### src/rtl/encoder_emulator.sv
// ============================================================================
// encoder_emulator : quadrature A/B generator, signed step count at a set rate
// Revision: 1.0
// ============================================================================
`default_nettype none

module encoder_emulator #(
  parameter int STEP_WIDTH = 8,
  parameter int DIV_WIDTH  = 16,
  parameter int POS_WIDTH  = 16
) (
  input  logic                        clk,
  input  logic                        rst,
  input  logic                        start,
  input  logic signed [STEP_WIDTH-1:0] steps,
  input  logic        [DIV_WIDTH-1:0]  period,
  output logic                        a,
  output logic                        b,
  output logic                        busy,
  output logic                        done,
  output logic signed [POS_WIDTH-1:0]  pos
);

  typedef enum logic [0:0] {
    IDLE = 1'b0,
    RUN  = 1'b1
  } state_t;

  state_t                       state_q, state_d;
  logic                         dir_q, dir_d;
  logic [STEP_WIDTH-1:0]        rem_q, rem_d;
  logic [DIV_WIDTH-1:0]         per_q, per_d;
  logic [DIV_WIDTH-1:0]         cnt_q, cnt_d;
  logic [1:0]                   phase_q, phase_d;
  logic signed [POS_WIDTH-1:0]  pos_q, pos_d;
  logic                         done_q, done_d;
  logic                         a_q, a_d;
  logic                         b_q, b_d;

  logic [STEP_WIDTH-1:0]        mag_w;
  logic [DIV_WIDTH-1:0]         per_w;

  // The most negative request has no signed magnitude but fits unsigned.
  assign mag_w = steps[STEP_WIDTH-1] ? $unsigned(-steps) : $unsigned(steps);
  assign per_w = (period == '0) ? DIV_WIDTH'(1) : period;

  always_ff @(posedge clk or negedge rst) begin
    if (!rst) begin
      state_q <= IDLE;
      dir_q   <= 1'b0;
      rem_q   <= '0;
      per_q   <= '0;
      cnt_q   <= '0;
      phase_q <= 2'd0;
      pos_q   <= '0;
      done_q  <= 1'b0;
      a_q     <= 1'b0;
      b_q     <= 1'b0;
    end else begin
      state_q <= state_d;
      dir_q   <= dir_d;
      rem_q   <= rem_d;
      per_q   <= per_d;
      cnt_q   <= cnt_d;
      phase_q <= phase_d;
      pos_q   <= pos_d;
      done_q  <= done_d;
      a_q     <= a_d;
      b_q     <= b_d;
    end
  end

  always_comb begin
    state_d = state_q;
    dir_d   = dir_q;
    rem_d   = rem_q;
    per_d   = per_q;
    cnt_d   = cnt_q;
    phase_d = phase_q;
    pos_d   = pos_q;
    done_d  = 1'b0;
    case (state_q)
      IDLE: begin
        if (start) begin
          dir_d = steps[STEP_WIDTH-1];
          rem_d = mag_w;
          per_d = per_w;
          cnt_d = per_w;
          if (mag_w == '0) begin
            done_d = 1'b1;
          end else begin
            state_d = RUN;
          end
        end
      end
      RUN: begin
        if (cnt_q == DIV_WIDTH'(1)) begin
          cnt_d   = per_q;
          phase_d = dir_q ? (phase_q - 2'd1) : (phase_q + 2'd1);
          pos_d   = dir_q ? (pos_q - POS_WIDTH'(1)) : (pos_q + POS_WIDTH'(1));
          rem_d   = rem_q - STEP_WIDTH'(1);
          if (rem_q == STEP_WIDTH'(1)) begin
            state_d = IDLE;
            done_d  = 1'b1;
          end
        end else begin
          cnt_d = cnt_q - DIV_WIDTH'(1);
        end
      end
      default: state_d = IDLE;
    endcase
    // Gray decode of the next phase, so a/b come straight from flops.
    a_d = phase_d[1] ^ phase_d[0];
    b_d = phase_d[1];
  end

  assign a    = a_q;
  assign b    = b_q;
  assign busy = (state_q == RUN);
  assign done = done_q;
  assign pos  = pos_q;

endmodule

`default_nettype wire

### config.mk
export PLATFORM = ihp-sg13g2
export DESIGN_NAME = encoder_emulator
export DESIGN_NICKNAME = d
export VERILOG_FILES = /design/src/rtl/encoder_emulator.sv
export SDC_FILE = /design/constraint.sdc
export NUM_CORES = 1
export LEC_CHECK = 0
export BUFFER_PORTS_ARGS = -buffer_cell sg13g2_buf_2
export CORE_MARGIN = 35
export CORE_UTILIZATION = 59
export DETAILED_ROUTE_END_ITERATION = 12
export GPL_TIMING_DRIVEN = 0
export PLACE_DENSITY = 0.93
export SYNTH_ARGS = -nofsm -noshare
export SYNTH_HDL_FRONTEND = slang
export SYNTH_SLANG_ARGS = --single-unit
### constraint.sdc
create_clock -name clk -period 1.5 [get_ports clk]
set_input_delay 0.075 -clock clk [delete_from_list [all_inputs] [get_ports clk]]
set_output_delay 0.075 -clock clk [all_outputs]
set_load 0.01 [all_outputs]
### ihp-sg13g2_excerpts/config.mk
# Excerpt of ihp-sg13g2/config.mk
# The design's config.mk overrides what is set with ?=.
export DONT_USE_CELLS += \
sg13g2_lgcp_1 \
sg13g2_sighold \
sg13g2_slgcp_1 \
sg13g2_dfrbp_2
export MIN_ROUTING_LAYER    ?= Metal2
export MAX_ROUTING_LAYER    ?= Metal5
### ihp-sg13g2_excerpts/tech.lef
# Excerpt of ihp-sg13g2/lef/sg13g2_tech.lef
LAYER Metal2
  TYPE ROUTING ;
  DIRECTION VERTICAL ;
  PITCH 0.48 ;
  WIDTH 0.20 ;
END Metal2
LAYER Metal3
  TYPE ROUTING ;
  DIRECTION HORIZONTAL ;
  PITCH 0.42 ;
  WIDTH 0.20 ;
END Metal3
LAYER Metal4
  TYPE ROUTING ;
  DIRECTION VERTICAL ;
  PITCH 0.48 ;
  WIDTH 0.20 ;
END Metal4
LAYER Metal5
  TYPE ROUTING ;
  DIRECTION HORIZONTAL ;
  PITCH 0.42 ;
  WIDTH 0.20 ;
END Metal5
# Excerpt of ihp-sg13g2/lef/sg13g2_stdcell.lef
SITE CoreSite
  CLASS CORE ;
  SIZE 0.48 BY 3.78 ;
END CoreSite
### ihp-sg13g2_excerpts/setRC.tcl
# Excerpt of ihp-sg13g2/setRC.tcl
# kohm/um and pF/um, for estimates until the routed wires are extracted.
set_layer_rc -layer Metal2 -resistance 2.53519E-03 -capacitance 1.69121E-04
set_layer_rc -layer Metal3 -resistance 1.54329E-03 -capacitance 1.82832E-04
set_layer_rc -layer Metal4 -resistance 6.31424E-04 -capacitance 1.66454E-04
set_layer_rc -layer Metal5 -resistance 6.84051E-04 -capacitance 8.57431E-05
set_wire_rc -signal -resistance 2.07259E-03 -capacitance 1.73072E-04
set_wire_rc -clock -resistance 2.48603E-03 -capacitance 1.44812E-04
### ihp-sg13g2_excerpts/cells.lib
/* Excerpt of the cell library that the flow read, with its values unchanged. Cells: for some kinds
   of gate, the type with the most instances after synthesis of the first run. It also covers part
   of the worst setup path after synthesis of the first run. Some of that path's arcs have their
   delay table, with only the index points near the path's slews and loads. Of an arc's conditions,
   only those that set its delay on the path are kept. Everything else is left out. */
/* ihp-sg13g2/lib/sg13g2_stdcell_typ_1p20V_25C.lib */
library (sg13g2_stdcell_typ_1p20V_25C) {
  delay_model : table_lookup;
  capacitive_load_unit (1,pf);
  leakage_power_unit : "1pW";
  time_unit : "1ns";
  voltage_unit : "1V";
  input_threshold_pct_fall : 50;
  input_threshold_pct_rise : 50;
  nom_temperature : 25;
  nom_voltage : 1.2;
  output_threshold_pct_fall : 50;
  output_threshold_pct_rise : 50;
  slew_lower_threshold_pct_fall : 20;
  slew_lower_threshold_pct_rise : 20;
  slew_upper_threshold_pct_fall : 80;
  slew_upper_threshold_pct_rise : 80;
  operating_conditions (sg13g2_stdcell_typ_1p20V_25C) {
    process : 1;
    temperature : 25;
    voltage : 1.2;
  }
  lu_table_template (TIMING_DELAY_7x7ds1) {
    variable_1 : input_net_transition;
    variable_2 : total_output_net_capacitance;
  }
  cell (sg13g2_buf_4) {
    area : 14.5152;
    pin (X) {
      direction : "output";
      function : "A";
      timing () {
        related_pin : "A";
        timing_sense : positive_unate;
        timing_type : combinational;
        cell_fall (TIMING_DELAY_7x7ds1) {
          index_1 ("0.0186, 0.0966, 0.174");
          index_2 ("0.001, 0.0936, 0.156");
          values ( \
            "0.0624446, 0.126646, 0.162059", \
            "0.0998451, 0.165055, 0.200625", \
            "0.124525, 0.191821, 0.227359" \
          );
        }
      }
    }
    pin (A) {
      direction : "input";
      capacitance : 0.00370215;
      rise_capacitance : 0.0038592;
      fall_capacitance : 0.00354511;
    }
  }
  cell (sg13g2_buf_8) {
    area : 23.5872;
    pin (X) {
      direction : "output";
      function : "A";
      timing () {
        related_pin : "A";
        timing_sense : positive_unate;
        timing_type : combinational;
        cell_fall (TIMING_DELAY_7x7ds1) {
          index_1 ("0.0186, 0.0966");
          index_2 ("0.001, 0.1872");
          values ( \
            "0.0630408, 0.128584", \
            "0.100198, 0.166951" \
          );
        }
      }
    }
    pin (A) {
      direction : "input";
      capacitance : 0.00856578;
      rise_capacitance : 0.00870885;
      fall_capacitance : 0.00842272;
    }
  }
  cell (sg13g2_dfrbpq_1) {
    area : 48.9888;
    cell_leakage_power : 510.516;
    pin (Q) {
      direction : "output";
      function : "IQ";
      timing () {
        related_pin : "CLK";
        timing_sense : non_unate;
        timing_type : rising_edge;
        cell_fall (TIMING_DELAY_7x7ds1) {
          index_1 ("0.0186, 0.0966");
          index_2 ("0.001, 0.0234");
          values ( \
            "0.154285, 0.209118", \
            "0.191894, 0.246853" \
          );
        }
      }
    }
    pin (CLK) {
      direction : "input";
      capacitance : 0.00276968;
      rise_capacitance : 0.00296935;
      fall_capacitance : 0.00253673;
    }
    pin (D) {
      direction : "input";
      capacitance : 0.00141962;
      rise_capacitance : 0.00140953;
      fall_capacitance : 0.00142972;
    }
    pin (RESET_B) {
      direction : "input";
      capacitance : 0.00508666;
      rise_capacitance : 0.00509659;
      fall_capacitance : 0.00507838;
    }
    ff (IQ,IQN) {
      clear : "RESET_B'";
      clocked_on : "CLK";
      next_state : "D";
    }
  }
  cell (sg13g2_mux2_1) {
    area : 18.144;
    pin (X) {
      direction : "output";
      function : "(!S*A0)+(S*A1)";
      timing () {
        related_pin : "S";
        timing_sense : negative_unate;
        timing_type : combinational;
        when : "(A0 * !A1)";
        cell_fall (TIMING_DELAY_7x7ds1) {
          index_1 ("0.174, 0.3294");
          index_2 ("0.001, 0.0234, 0.039");
          values ( \
            "0.193266, 0.259153, 0.295551", \
            "0.223782, 0.289763, 0.326061" \
          );
        }
      }
    }
    pin (A0) {
      direction : "input";
      capacitance : 0.00278055;
      rise_capacitance : 0.00282301;
      fall_capacitance : 0.00273808;
    }
    pin (A1) {
      direction : "input";
      capacitance : 0.00288461;
      rise_capacitance : 0.0029269;
      fall_capacitance : 0.00284232;
    }
    pin (S) {
      direction : "input";
      capacitance : 0.00505031;
      rise_capacitance : 0.00509659;
      fall_capacitance : 0.00500403;
    }
  }
  cell (sg13g2_nand2_1) {
    area : 7.2576;
    cell_leakage_power : 81.2456;
    pin (Y) {
      direction : "output";
      function : "!(A*B)";
    }
    pin (A) {
      direction : "input";
      capacitance : 0.00288593;
      rise_capacitance : 0.00292764;
      fall_capacitance : 0.00284422;
    }
    pin (B) {
      direction : "input";
      capacitance : 0.00297812;
      rise_capacitance : 0.00309603;
      fall_capacitance : 0.0028602;
    }
  }
  cell (sg13g2_nor3_2) {
    area : 16.3296;
    pin (Y) {
      direction : "output";
      function : "!(A+B+C)";
      timing () {
        related_pin : "B";
        timing_sense : negative_unate;
        timing_type : combinational;
        cell_rise (TIMING_DELAY_7x7ds1) {
          index_1 ("0.0186, 0.0966, 0.174");
          index_2 ("0.001, 0.0468");
          values ( \
            "0.0646975, 0.269395", \
            "0.0892436, 0.298488", \
            "0.103805, 0.324675" \
          );
        }
      }
    }
    pin (A) {
      direction : "input";
      capacitance : 0.00575969;
      rise_capacitance : 0.00569391;
      fall_capacitance : 0.00582547;
    }
    pin (B) {
      direction : "input";
      capacitance : 0.0057518;
      rise_capacitance : 0.00575015;
      fall_capacitance : 0.00575344;
    }
    pin (C) {
      direction : "input";
      capacitance : 0.00557185;
      rise_capacitance : 0.00574315;
      fall_capacitance : 0.00540054;
    }
  }
  cell (sg13g2_o21ai_1) {
    area : 9.072;
    cell_leakage_power : 126.64;
    pin (Y) {
      direction : "output";
      function : "!((A1+A2)*B1)";
    }
    pin (A1) {
      direction : "input";
      capacitance : 0.00337155;
      rise_capacitance : 0.00346418;
      fall_capacitance : 0.00327892;
    }
    pin (A2) {
      direction : "input";
      capacitance : 0.0033406;
      rise_capacitance : 0.00352754;
      fall_capacitance : 0.00315366;
    }
    pin (B1) {
      direction : "input";
      capacitance : 0.00320963;
      rise_capacitance : 0.00329962;
      fall_capacitance : 0.00311964;
    }
  }
  cell (sg13g2_or4_1) {
    area : 14.5152;
    pin (X) {
      direction : "output";
      function : "(A+B+C+D)";
      timing () {
        related_pin : "B";
        timing_sense : positive_unate;
        timing_type : combinational;
        cell_fall (TIMING_DELAY_7x7ds1) {
          index_1 ("0.0186, 0.0966");
          index_2 ("0.001, 0.0234");
          values ( \
            "0.181325, 0.268258", \
            "0.207851, 0.294941" \
          );
        }
      }
    }
    pin (A) {
      direction : "input";
      capacitance : 0.00258785;
      rise_capacitance : 0.00260102;
      fall_capacitance : 0.00257468;
    }
    pin (B) {
      direction : "input";
      capacitance : 0.00249715;
      rise_capacitance : 0.00253225;
      fall_capacitance : 0.00246206;
    }
    pin (C) {
      direction : "input";
      capacitance : 0.00246439;
      rise_capacitance : 0.00251537;
      fall_capacitance : 0.00241342;
    }
    pin (D) {
      direction : "input";
      capacitance : 0.00238229;
      rise_capacitance : 0.00248657;
      fall_capacitance : 0.00227801;
    }
  }
  cell (sg13g2_xnor2_1) {
    area : 14.5152;
    pin (Y) {
      direction : "output";
      function : "!(A^B)";
      timing () {
        related_pin : "B";
        timing_sense : positive_unate;
        timing_type : combinational;
        when : "A";
        cell_fall (TIMING_DELAY_7x7ds1) {
          index_1 ("0.0186, 0.0966");
          index_2 ("0.001, 0.0234");
          values ( \
            "0.0719399, 0.16319", \
            "0.103958, 0.197621" \
          );
        }
      }
    }
    pin (A) {
      direction : "input";
      capacitance : 0.00562179;
      rise_capacitance : 0.00565498;
      fall_capacitance : 0.0055886;
    }
    pin (B) {
      direction : "input";
      capacitance : 0.00508831;
      rise_capacitance : 0.00510961;
      fall_capacitance : 0.00506701;
    }
  }
}
### Word-level counts from Yosys, hierarchy flattened

Index checks and enable logic that the tools add are counted.

* bits of input ports: 27
* output and inout bits: 20
* register bits: 63

* multiplexer cells: 22
* reduce and logical (&&, ||, !) cells: 5
* equality and inequality tests: 4
* bitwise gates (word level): 2
* add/subtract/negate cells: 7

Operators by type and width (number)
* $mux 16: 4
* $pmux 16 s2: 1
* $mux 8: 3
* $add 16x2->16 const B: 1
* $eq 16x1->1 const B: 1
* $logic_not 16->1: 1
* $pmux 8 s2: 1
* $sub 16x1->16 const B: 1
* $sub 16x2->16 const B: 1
* $eq 8x1->1 const B: 1
* $logic_not 8->1: 1
* $mux 1: 8
* $neg 8->8: 1
* $sub 8x1->8 const B: 1
* $mux 2: 3
* $reduce_and 2->1: 3
* $pmux 1 s2: 2
* $add 2x1->2 const B: 1
* $ne 2x1->1 const B: 1
* $ne 2x2->1 const B: 1
* $sub 2x1->2 const B: 1
* $not 1->1: 1
* $xor 1x1->1: 1

### Logic depth before layout (Yosys ltp)

Gate-level depths: netlist of the first run.

* word-level depth: 6
* gate-level depth with buffers: 8
* gate-level depth less buffers: 5

### Worst setup path after synthesis of the first run

No wires, ideal clock.

* kind: reg2reg
* start: reg cnt_q[12]
* end: reg a_q, in the netlist a
* arrival: 1.241 ns
* data required time: 1.376 ns
* stages on the path, launching flop included: 8
* path buffers: 2
* library setup time: 0.124 ns
* setup slack: 0.135 ns
* cells stage by stage: dfrbpq_1 -> buf_8 -> or4_1 -> or4_1 -> buf_4 -> nor3_2 -> mux2_1 -> xnor2_1

* longest elaborated chain between the ends: 4

Ends and longest elaborated chain
* from (decl): RTL line 33 `logic [DIV_WIDTH-1:0] cnt_q, cnt_d;`
* from (signal assigned): RTL line 64 `cnt_q <= cnt_d;`
* $eq 16x1->1: RTL line 97 `if (cnt_q == DIV_WIDTH'(1)) begin`
* $mux 2: RTL line 97
* $mux 2: RTL line 82 `case (state_q)`
* $xor 1x1->1: RTL line 113 `a_d = phase_d[1] ^ phase_d[0];`
* named net a_d: RTL line 37 `logic a_q, a_d;`
* to (signal assigned): RTL line 57 `a_q <= 1'b0;`
* to (signal assigned): RTL line 68 `a_q <= a_d;`
* to (decl): RTL line 37

The timed path passes the listed nets, and every way through them passes these cells.
A chain may end at the register's enable or synchronous reset.

### Worst setup path in the final report of the first run

* start: reg cnt_q[9]
* end: reg done_q, in the netlist done

* longest elaborated chain between the ends: 3

Ends and longest elaborated chain
* $eq 16x1->1: RTL line 97
* $mux 1: RTL line 97
* $pmux 1 s2: RTL line 82
* named net done_d: RTL line 36 `logic done_q, done_d;`
* to (signal assigned): RTL line 67 `done_q <= done_d;`
* to (decl): RTL line 36

The timed path passes the listed nets, and every way through them passes these cells.

### Use of the excerpt's cells after synthesis of the first run

Cells by type
* dfrbpq_1: number 62, total area 3037.3 um^2
* o21ai_1: number 28, total area 254.0 um^2
* nand2_1: number 28, total area 203.2 um^2
* xnor2_1: number 24, total area 348.4 um^2
* mux2_1: number 21, total area 381.0 um^2
* or4_1: number 6, total area 87.1 um^2
* buf_4: number 4, total area 58.1 um^2
* buf_8: number 3, total area 70.8 um^2
* nor3_2: number 3, total area 49.0 um^2
* other types (23): number 219, total area 2153.4 um^2
* all cells: number 398, total area 6642.2 um^2

### Worst setup path after synthesis of the first run, arc by arc

No wires, ideal clock.

* kind: reg2reg
* clock arrival at the launching flip-flop: 0.0000 ns

Arc by arc
* dfrbpq_1: timing arc CLK to Q, edge in and out rise to fall, slew at the input 0.0000 ns, load capacitance 0.0084 pF, arc delay 0.1635 ns, output arrival 0.1635 ns
* buf_8: timing arc A to X, edge in and out fall to fall, slew at the input 0.0358 ns, load capacitance 0.0261 pF, arc delay 0.0801 ns, output arrival 0.2436 ns
* or4_1: timing arc A to X, edge in and out fall to fall, slew at the input 0.0259 ns, load capacitance 0.0025 pF, arc delay 0.1944 ns, output arrival 0.4380 ns
* or4_1: timing arc B to X, edge in and out fall to fall, slew at the input 0.0404 ns, load capacitance 0.0036 pF, arc delay 0.1986 ns, output arrival 0.6366 ns
* buf_4: timing arc A to X, edge in and out fall to fall, slew at the input 0.0438 ns, load capacitance 0.0327 pF, arc delay 0.0967 ns, output arrival 0.7333 ns
* nor3_2: timing arc B to Y, edge in and out fall to rise, slew at the input 0.0401 ns, load capacitance 0.0313 pF, arc delay 0.2079 ns, output arrival 0.9412 ns
* mux2_1: timing arc S to X, edge in and out rise to fall, slew at the input 0.2301 ns, load capacitance 0.0051 pF, arc delay 0.2163 ns, output arrival 1.1574 ns
* xnor2_1: timing arc B to Y, edge in and out fall to fall, slew at the input 0.0432 ns, load capacitance 0.0014 pF, arc delay 0.0838 ns, output arrival 1.2412 ns

* arrival: 1.2412 ns
* data required time: 1.3764 ns
* setup slack: 0.1351 ns

==> results_dict.tcl, run 1 <==
set metrics [dict create \
    cts.clk_slew.worst_paths_ns 0.04 \
    arrival_ns 1.84 \
    fin_cells 521 \
    violations "fanout limit, setup timing" \
    wire_per_inst_um 34.22 \
    nNetsFinal 548 \
    cap_viol_max_count 0 \
    relSlewSlack_pct 84.75 \
    grt_usage_pct 7.256 \
    io_buffers 45 \
    p_int_mw 3.588 \
    max_freq_mhz 614.2 \
    overflow 0 \
    core_um2 10780 \
    gp_congestion 0.4967 \
    dr_wl_metal3_um 7261 \
    min_delay_path_depth 3 \
    wl_um 17830 \
    worst_pin_slew_ns 0.3823 \
    setup_slack_ns -0.1281 \
    grt_setup_unrepaired "yes" \
    switching_share_pct 20.96 \
    drcViolationCount 0 \
    cp.required_ns 1.71 \
    period_needed_ns 1.628 \
    hold_viol 0 \
    drt-initial-drc-count 417 \
    critical_path_class "reg -> reg" \
    ios 47 \
    die_area_um2 31010 \
    grt_pass1_vias 3572 \
    dp.cells 472 \
    critPathLaunchType "register" \
    fp.dieW_um 176.1 \
    ant_nets 0 \
    initial_utilization_pct 61.63 \
    synth_cell_types 32 \
    highest_layer "Metal5" \
    grt_max_degree 17 \
    wl_metal4_um 2115 \
    firstDrtPassIters 4 \
    p_seq_share_pct 57.9 \
    critPathMaxFanout 5 \
    power_switching_mw 0.9515 \
    insertion_delay_ns 0.33 \
    htreeDepth 4 \
    diodes 0 \
    drive_gt1_share_pct 20.15 \
    root_buffer "buf_4" \
    avgSynthCellArea_um2 16.69 \
    antenna_found_initial 0 \
    clock_skew_ns 0.005251 \
    p_comb_share_pct 13.3 \
    tap_cells 0 \
    r2r_cells 9 \
    grt_pass1_wl_um 25370 \
    hpwlAfterDp_um 11130 \
    area_growth_pct 23.93 \
    r2r-start "cnt_q[9]" \
    clockPowerShare_pct 28.8 \
    syn_area_um2 6643 \
    setup_viol 33 \
    p_leak_nw 232.1 \
    seq_area_frac_synth_pct 45.73 \
    worstSetupStartpoint "cnt_q[9]" \
    vdd_drop_max_v 0.005955 \
    final_max_slew_viol_count 0 \
    yosys_register_bits 62 \
    place_ws_ns -0.3942 \
    routed_via_density 7.313 \
    cts_tree "built" \
    critPathCaptureType "register" \
    numClockSinks 62 \
    metal2_length_um 8435 \
    hold_start "period[0]" \
    yosysWarnings 1 \
    ctsLongestPathBuffers 2 \
    row_count 27 \
    via_count 3810 \
    layout_common_cells "dfrbpq_1 (58), buf_2 (54), buf_1 (52)" \
    synth_nets 425 \
    cts_buffers 17 \
    die_h_um 176.1 \
    mostFrequentLayoutCell "dfrbpq_1" \
    fin_util_pct 76.38 \
    min_path_type "in -> reg" \
    fin_crit_sh_pct 108.5 \
    outcome "finished with violations" \
    drv_fanout 1 \
    finalSetupTns_ns -1.684 \
    pwr_density_cell_nw_per_um2 551.5 \
    netlist_instances 398 \
]
## state kept, by name, summed over array words and instances (netlist names)
register and count:
cnt_q 16, b 1, a 1, rem_q 8, busy 1, done 1, pos 16, per_q 16
phase_q 1, dir_q 1
## synthesized netlist by cell type, drive strengths merged
cell,instances,area (µm²)
a22oi,9,97.64
o21ai,28,254.0
nand2,31,235.9
and4,5,72.58
nand2b,6,54.43
xnor2,24,348.4
nor3,16,166.9
nor2,17,123.4
inv,14,76.20
mux2,21,381.0
nor4,15,185.1
nand4,6,65.32
buf,32,313.9
nand3b,2,25.40
or4,6,87.09
nor2b,4,36.29
dfrbpq,62,3037
and3,1,12.70
and2,16,145.2
or2,10,90.72
nand3,10,90.72
a21oi,27,244.9
a21o,5,63.50
a221oi,8,116.1
or3,9,114.3
xor2,14,203.2
## power by group through the flow
stage,sequential [mW],clock (mW),combinational [mW]
finish,2.63,1.31,0.604
global route,2.64,1.37,0.642
CTS,2.60,1.29,0.546
detailed placement,2.61,0,0.506
global placement,2.60,0,0.464
floorplan,2.58,0,0.369
## per-layer routing
metal	vias up	track usage (%)
Metal4	4	0.7902
Metal2	1809	18.58
Metal3	307	10.59
Metal5	-	0
Metal1	1690	-
## worst paths after layout
path                             to  slack [ns]
max in group asynchronous    pos[9]        0.65
min reg2reg                 pos[15]        0.28
min                        per_q[0]        0.02
min in group asynchronous  per_q[1]        0.18
max                            done       -0.13
max reg2reg                    done       -0.13
## critical path, stage by stage, from the launching register on
cell	delay, ns
dfrbpq_2	0.19
buf_8	0.08
or4_1	0.21
or4_1	0.26
buf_8	0.11
nor3_2	0.15
buf_2	0.16
buf_8	0.09
and4_1	0.16
or2_1	0.10
## layout make-up
| class | instances | area, µm² |
|---|---|---|
| Buffer | 30 | 284.9 |
| Clock buffer | 17 | 391.9 |
| Clock inverter | 2 | 10.89 |
| Fill cell | 413 | 2546 |
| Inverter | 14 | 76.20 |
| Multi-Input combinational cell | 290 | 3262 |
| Sequential cell | 62 | 3045 |
| Timing Repair Buffer | 106 | 1161 |
## per-stage QoR
step,cell area (µm²),power (mW),hold slack [ns]
after floorplan,6643,2.947,0.1720
after global placement,7051,3.066,0.2636
after detailed placement,7261,3.114,0.2633
after CTS,8045,4.440,0.006069
after global routing,8232,4.652,0.01087
final,8232,4.540,0.01991
## timing repair
| action | 4_1_cts | 5_1_grt |
|---|---|---|
| resized for setup | 12 | 26 |
| setup buffers | 8 | 8 |
| hold endpoints to repair | 19 | 0 |
| hold buffers | 17 | 0 |
| setup endpoints to repair | 28 | 44 |
| pin swaps | 3 | 13 |
## logic make-up after synthesis
logic type	after synthesis	share of synthesized area [%]
AO/OA/AOI/OAI	77	11.69
multiplexers	21	5.736
XOR/XNOR	38	8.304
buffers and inverters	46	5.873
AND/OR/NAND/NOR	154	22.67
flip-flops	62	45.73
No activity file was read; power rests on OpenSTA's default activity.
==> run 2, diff against run 1 <==
ABC_AREA = 1   (was not set)
CORE_UTILIZATION = 60   (was 59)
CTS_BUF_LIST = sg13g2_buf_8   (was not set)
PLACE_DENSITY = 0.95   (was 0.93)
==> results_dict.tcl, run 2 <==
set metrics [dict create \
    cap_viol_max_count 0 \
    crit_buf_inv 2 \
    via_count 4317 \
    firstDrtPassIters 4 \
    root_buffer "buf_8" \
    pwr_density_cell_nw_per_um2 603.4 \
    critical_path_class "reg -> reg" \
    synth_area_leaders "dfrbpq_1 (45%), o21ai_1 (7.1%), nand2_1 (7.0%)" \
    cts_tree "built" \
    holdPathEnd "per_q[15]" \
    hpwlAfterDp_um 11730 \
    setup_viol 11 \
    synthMostInstantiatedCell "nand2_1" \
    cp.required_ns 1.61 \
    insertion_delay_ns 0.23 \
    period_needed_ns 1.842 \
    critPathCaptureType "register" \
    layout_common_cells "buf_1 (94), inv_1 (66), nand2_1 (59)" \
    setup_slack_ns -0.3424 \
    relSlewSlack_pct 87.62 \
    tap_cells 0 \
    r2r_slack_ns -0.34 \
    final_max_slew_viol_count 0 \
    metal2_length_um 8439 \
    outcome "finished with violations" \
    synth_commonest_cells "nand2_1 (64), dfrbpq_1 (62), inv_1 (58)" \
    synth_nets 494 \
    worstSetupStartpoint "dir_q" \
    crit_chain "buf_4, buf_8, xor2_1, nand3_1, nand2_2, nand3_1, nand2_2, nand3_1, nand2_2, nand3_1, nand2_2, nand3_1, nand2_2, nand2_2, nand3_1, nand2_2" \
    fin_util_pct 79.93 \
    crit_family "simple AND/OR/NAND/NOR gates" \
    overflow 0 \
    r2r-start "dir_q" \
    wire_per_inst_um 28.34 \
    antenna_found_initial 0 \
    ant_nets 0 \
    mostFrequentLayoutCell "buf_1" \
    yosysWarnings 1 \
    grt_pass1_wl_um 27990 \
    violations "fanout limit, setup timing" \
    row_count 27 \
    worst_pin_slew_ns 0.3103 \
    cp_slowest_stage_delay_ns 0.22 \
    ios 47 \
    p_leak_nw 208.6 \
    cts.clk_slew.worst_paths_ns 0.03 \
    die_area_um2 30810 \
    drv_fanout 1 \
    diodes 0 \
    ctsLongestPathBuffers 2 \
    cts_buffers 17 \
    grt_usage_pct 7.940 \
    grt_max_degree 17 \
    routed_via_density 6.693 \
    grt_setup_unrepaired "yes" \
    slowest_stage "xor2_1" \
    arrival_ns 1.95 \
    critPathMaxFanout 8 \
    drt-initial-drc-count 273 \
    gp_congestion 0.5291 \
    netlist_instances 467 \
    yosys.area.top_type_share_pct 45.47 \
    area_growth_pct 28.35 \
    wl_um 18280 \
    core_um2 10730 \
    synthFlopType "dfrbpq_1" \
    wl_metal4_um 2277 \
    min_delay_path_depth 3 \
    vdd_drop_max_v 0.008922 \
    holdWs_ns 0.03663 \
    synth_cell_types 29 \
    grt_pass1_vias 3978 \
    fill_cells 394 \
    htreeDepth 4 \
    clock_skew_ns 0.009190 \
    min_path_type "in -> reg" \
    r2r-end "pos[15]" \
    drive_gt1_share_pct 22.17 \
    io_buffers 45 \
    cp_common_cell "nand2_2" \
    initial_utilization_pct 62.27 \
    hold_viol 0 \
    nNetsFinal 659 \
    yosys_register_bits 62 \
    fp.dieW_um 175.5 \
    postCtsHoldBufs 0 \
    hold_start "period[15]" \
    syn_area_um2 6681 \
    dr_wl_metal3_um 7526 \
    r2r_cells 16 \
    avgSynthCellArea_um2 14.31 \
    critPathLaunchType "register" \
    fin_crit_sh_pct 122.8 \
    drcViolationCount 0 \
    synth_area_leader_cell "dfrbpq_1" \
    numClockSinks 62 \
    seq_area_frac_synth_pct 45.47 \
    max_freq_mhz 542.8 \
    die_h_um 175.5 \
]
## run 2: cell count changes in the layout (fill, tap and decap cells not counted), sizes merged, moves of 10 or more
cell         change
nor2            +25
or2             -10
nand3           +18
buf             +45
o21ai           +24
nand2           +44
dlygate4sd3     -17
inv             +62
mux2            -17
and2            -14
## run 2: timing repair
item | 4_1_cts | 5_1_grt
cloned | 0 | 0
setup endpoints to repair | 24 | 38
setup buffers | 89 | 21
gates resized for setup | 25 | 41
pin swaps | 16 | 30
## run 2: through the flow
step | setup slack (ns) | std cells | power [mW] | setup TNS (ns) | cell area [µm²]
3_3_place_gp | -0.1631 | 512 | 3.439 | -1.022 | 7091
5_1_grt | -0.4590 | 645 | 5.368 | -3.015 | 8575
4_1_cts | -0.2391 | 659 | 5.033 | -1.229 | 8488
3_5_place_dp | -0.4307 | 538 | 3.513 | -4.034 | 7279
6_report | -0.3424 | 645 | 5.174 | -1.777 | 8575
2_1_floorplan | -0.05583 | 467 | 3.279 | -0.1062 | 6682
## run 2: routing by layer
layer   global-route usage, %  part of all wire (%)
Metal4                  1.302                    12
Metal3                  11.38                    41
Metal2                  20.14                    46
Metal5                      0                  0.21
## run 2: worst max-delay path by stage
stage / slack, ns / cells past startpoint / endpoint
finish: -0.34 / 16 / pos[15]
global route: -0.46 / 16 / pos[15]
floorplan: -0.06 / 19 / pos[15]
detailed placement: -0.43 / 15 / pos[12]
global placement: -0.16 / 18 / pos[15]
CTS: -0.24 / 19 / pos[15]
## run 2: cells by family (layout without fill, tap and decap cells)
group | after synthesis | after routing | share of synthesized area [%]
and+or+nand+nor | 181 | 181 | 23.22
muxes | 4 | 4 | 1.086
AOI/OAI and AO/OA | 104 | 104 | 15.01
DFF | 62 | 62 | 45.47
xor gates and xnor gates | 35 | 35 | 7.605
buffers and inverters | 81 | 259 | 7.605
## run 2: area by class of cell
class / instances / area (µm²) / share of cell area (%)
multi-input cells: 324 / 3204 / 37.37
clock inverters: 15 / 81.65 / 0.9522
flip-flops and latches: 62 / 3048 / 35.55
clock buffers: 17 / 401.0 / 4.676
inverters: 63 / 364.7 / 4.253
plain buffers: 17 / 172.4 / 2.010
repair buffers: 147 / 1303 / 15.19
## run 2: report_power, final
part | switching [mW] | internal, mW
Sequential | 0.203 | 2.63
Clock | 0.514 | 0.853
Combinational | 0.549 | 0.430
## run 2: worst register-to-register path, stage delays in order, from the launching register on
cell      delay [ns]
dfrbpq_2        0.21
buf_4           0.12
buf_8           0.09
xor2_1          0.22
nand3_1         0.18
nand2_2         0.06
nand3_1         0.10
nand2_2         0.07
nand3_1         0.11
nand2_2         0.07
nand3_1         0.11
nand2_2         0.06
nand3_1         0.12
nand2_2         0.06
nand2_2         0.05
nand3_1         0.06
nand2_2         0.04
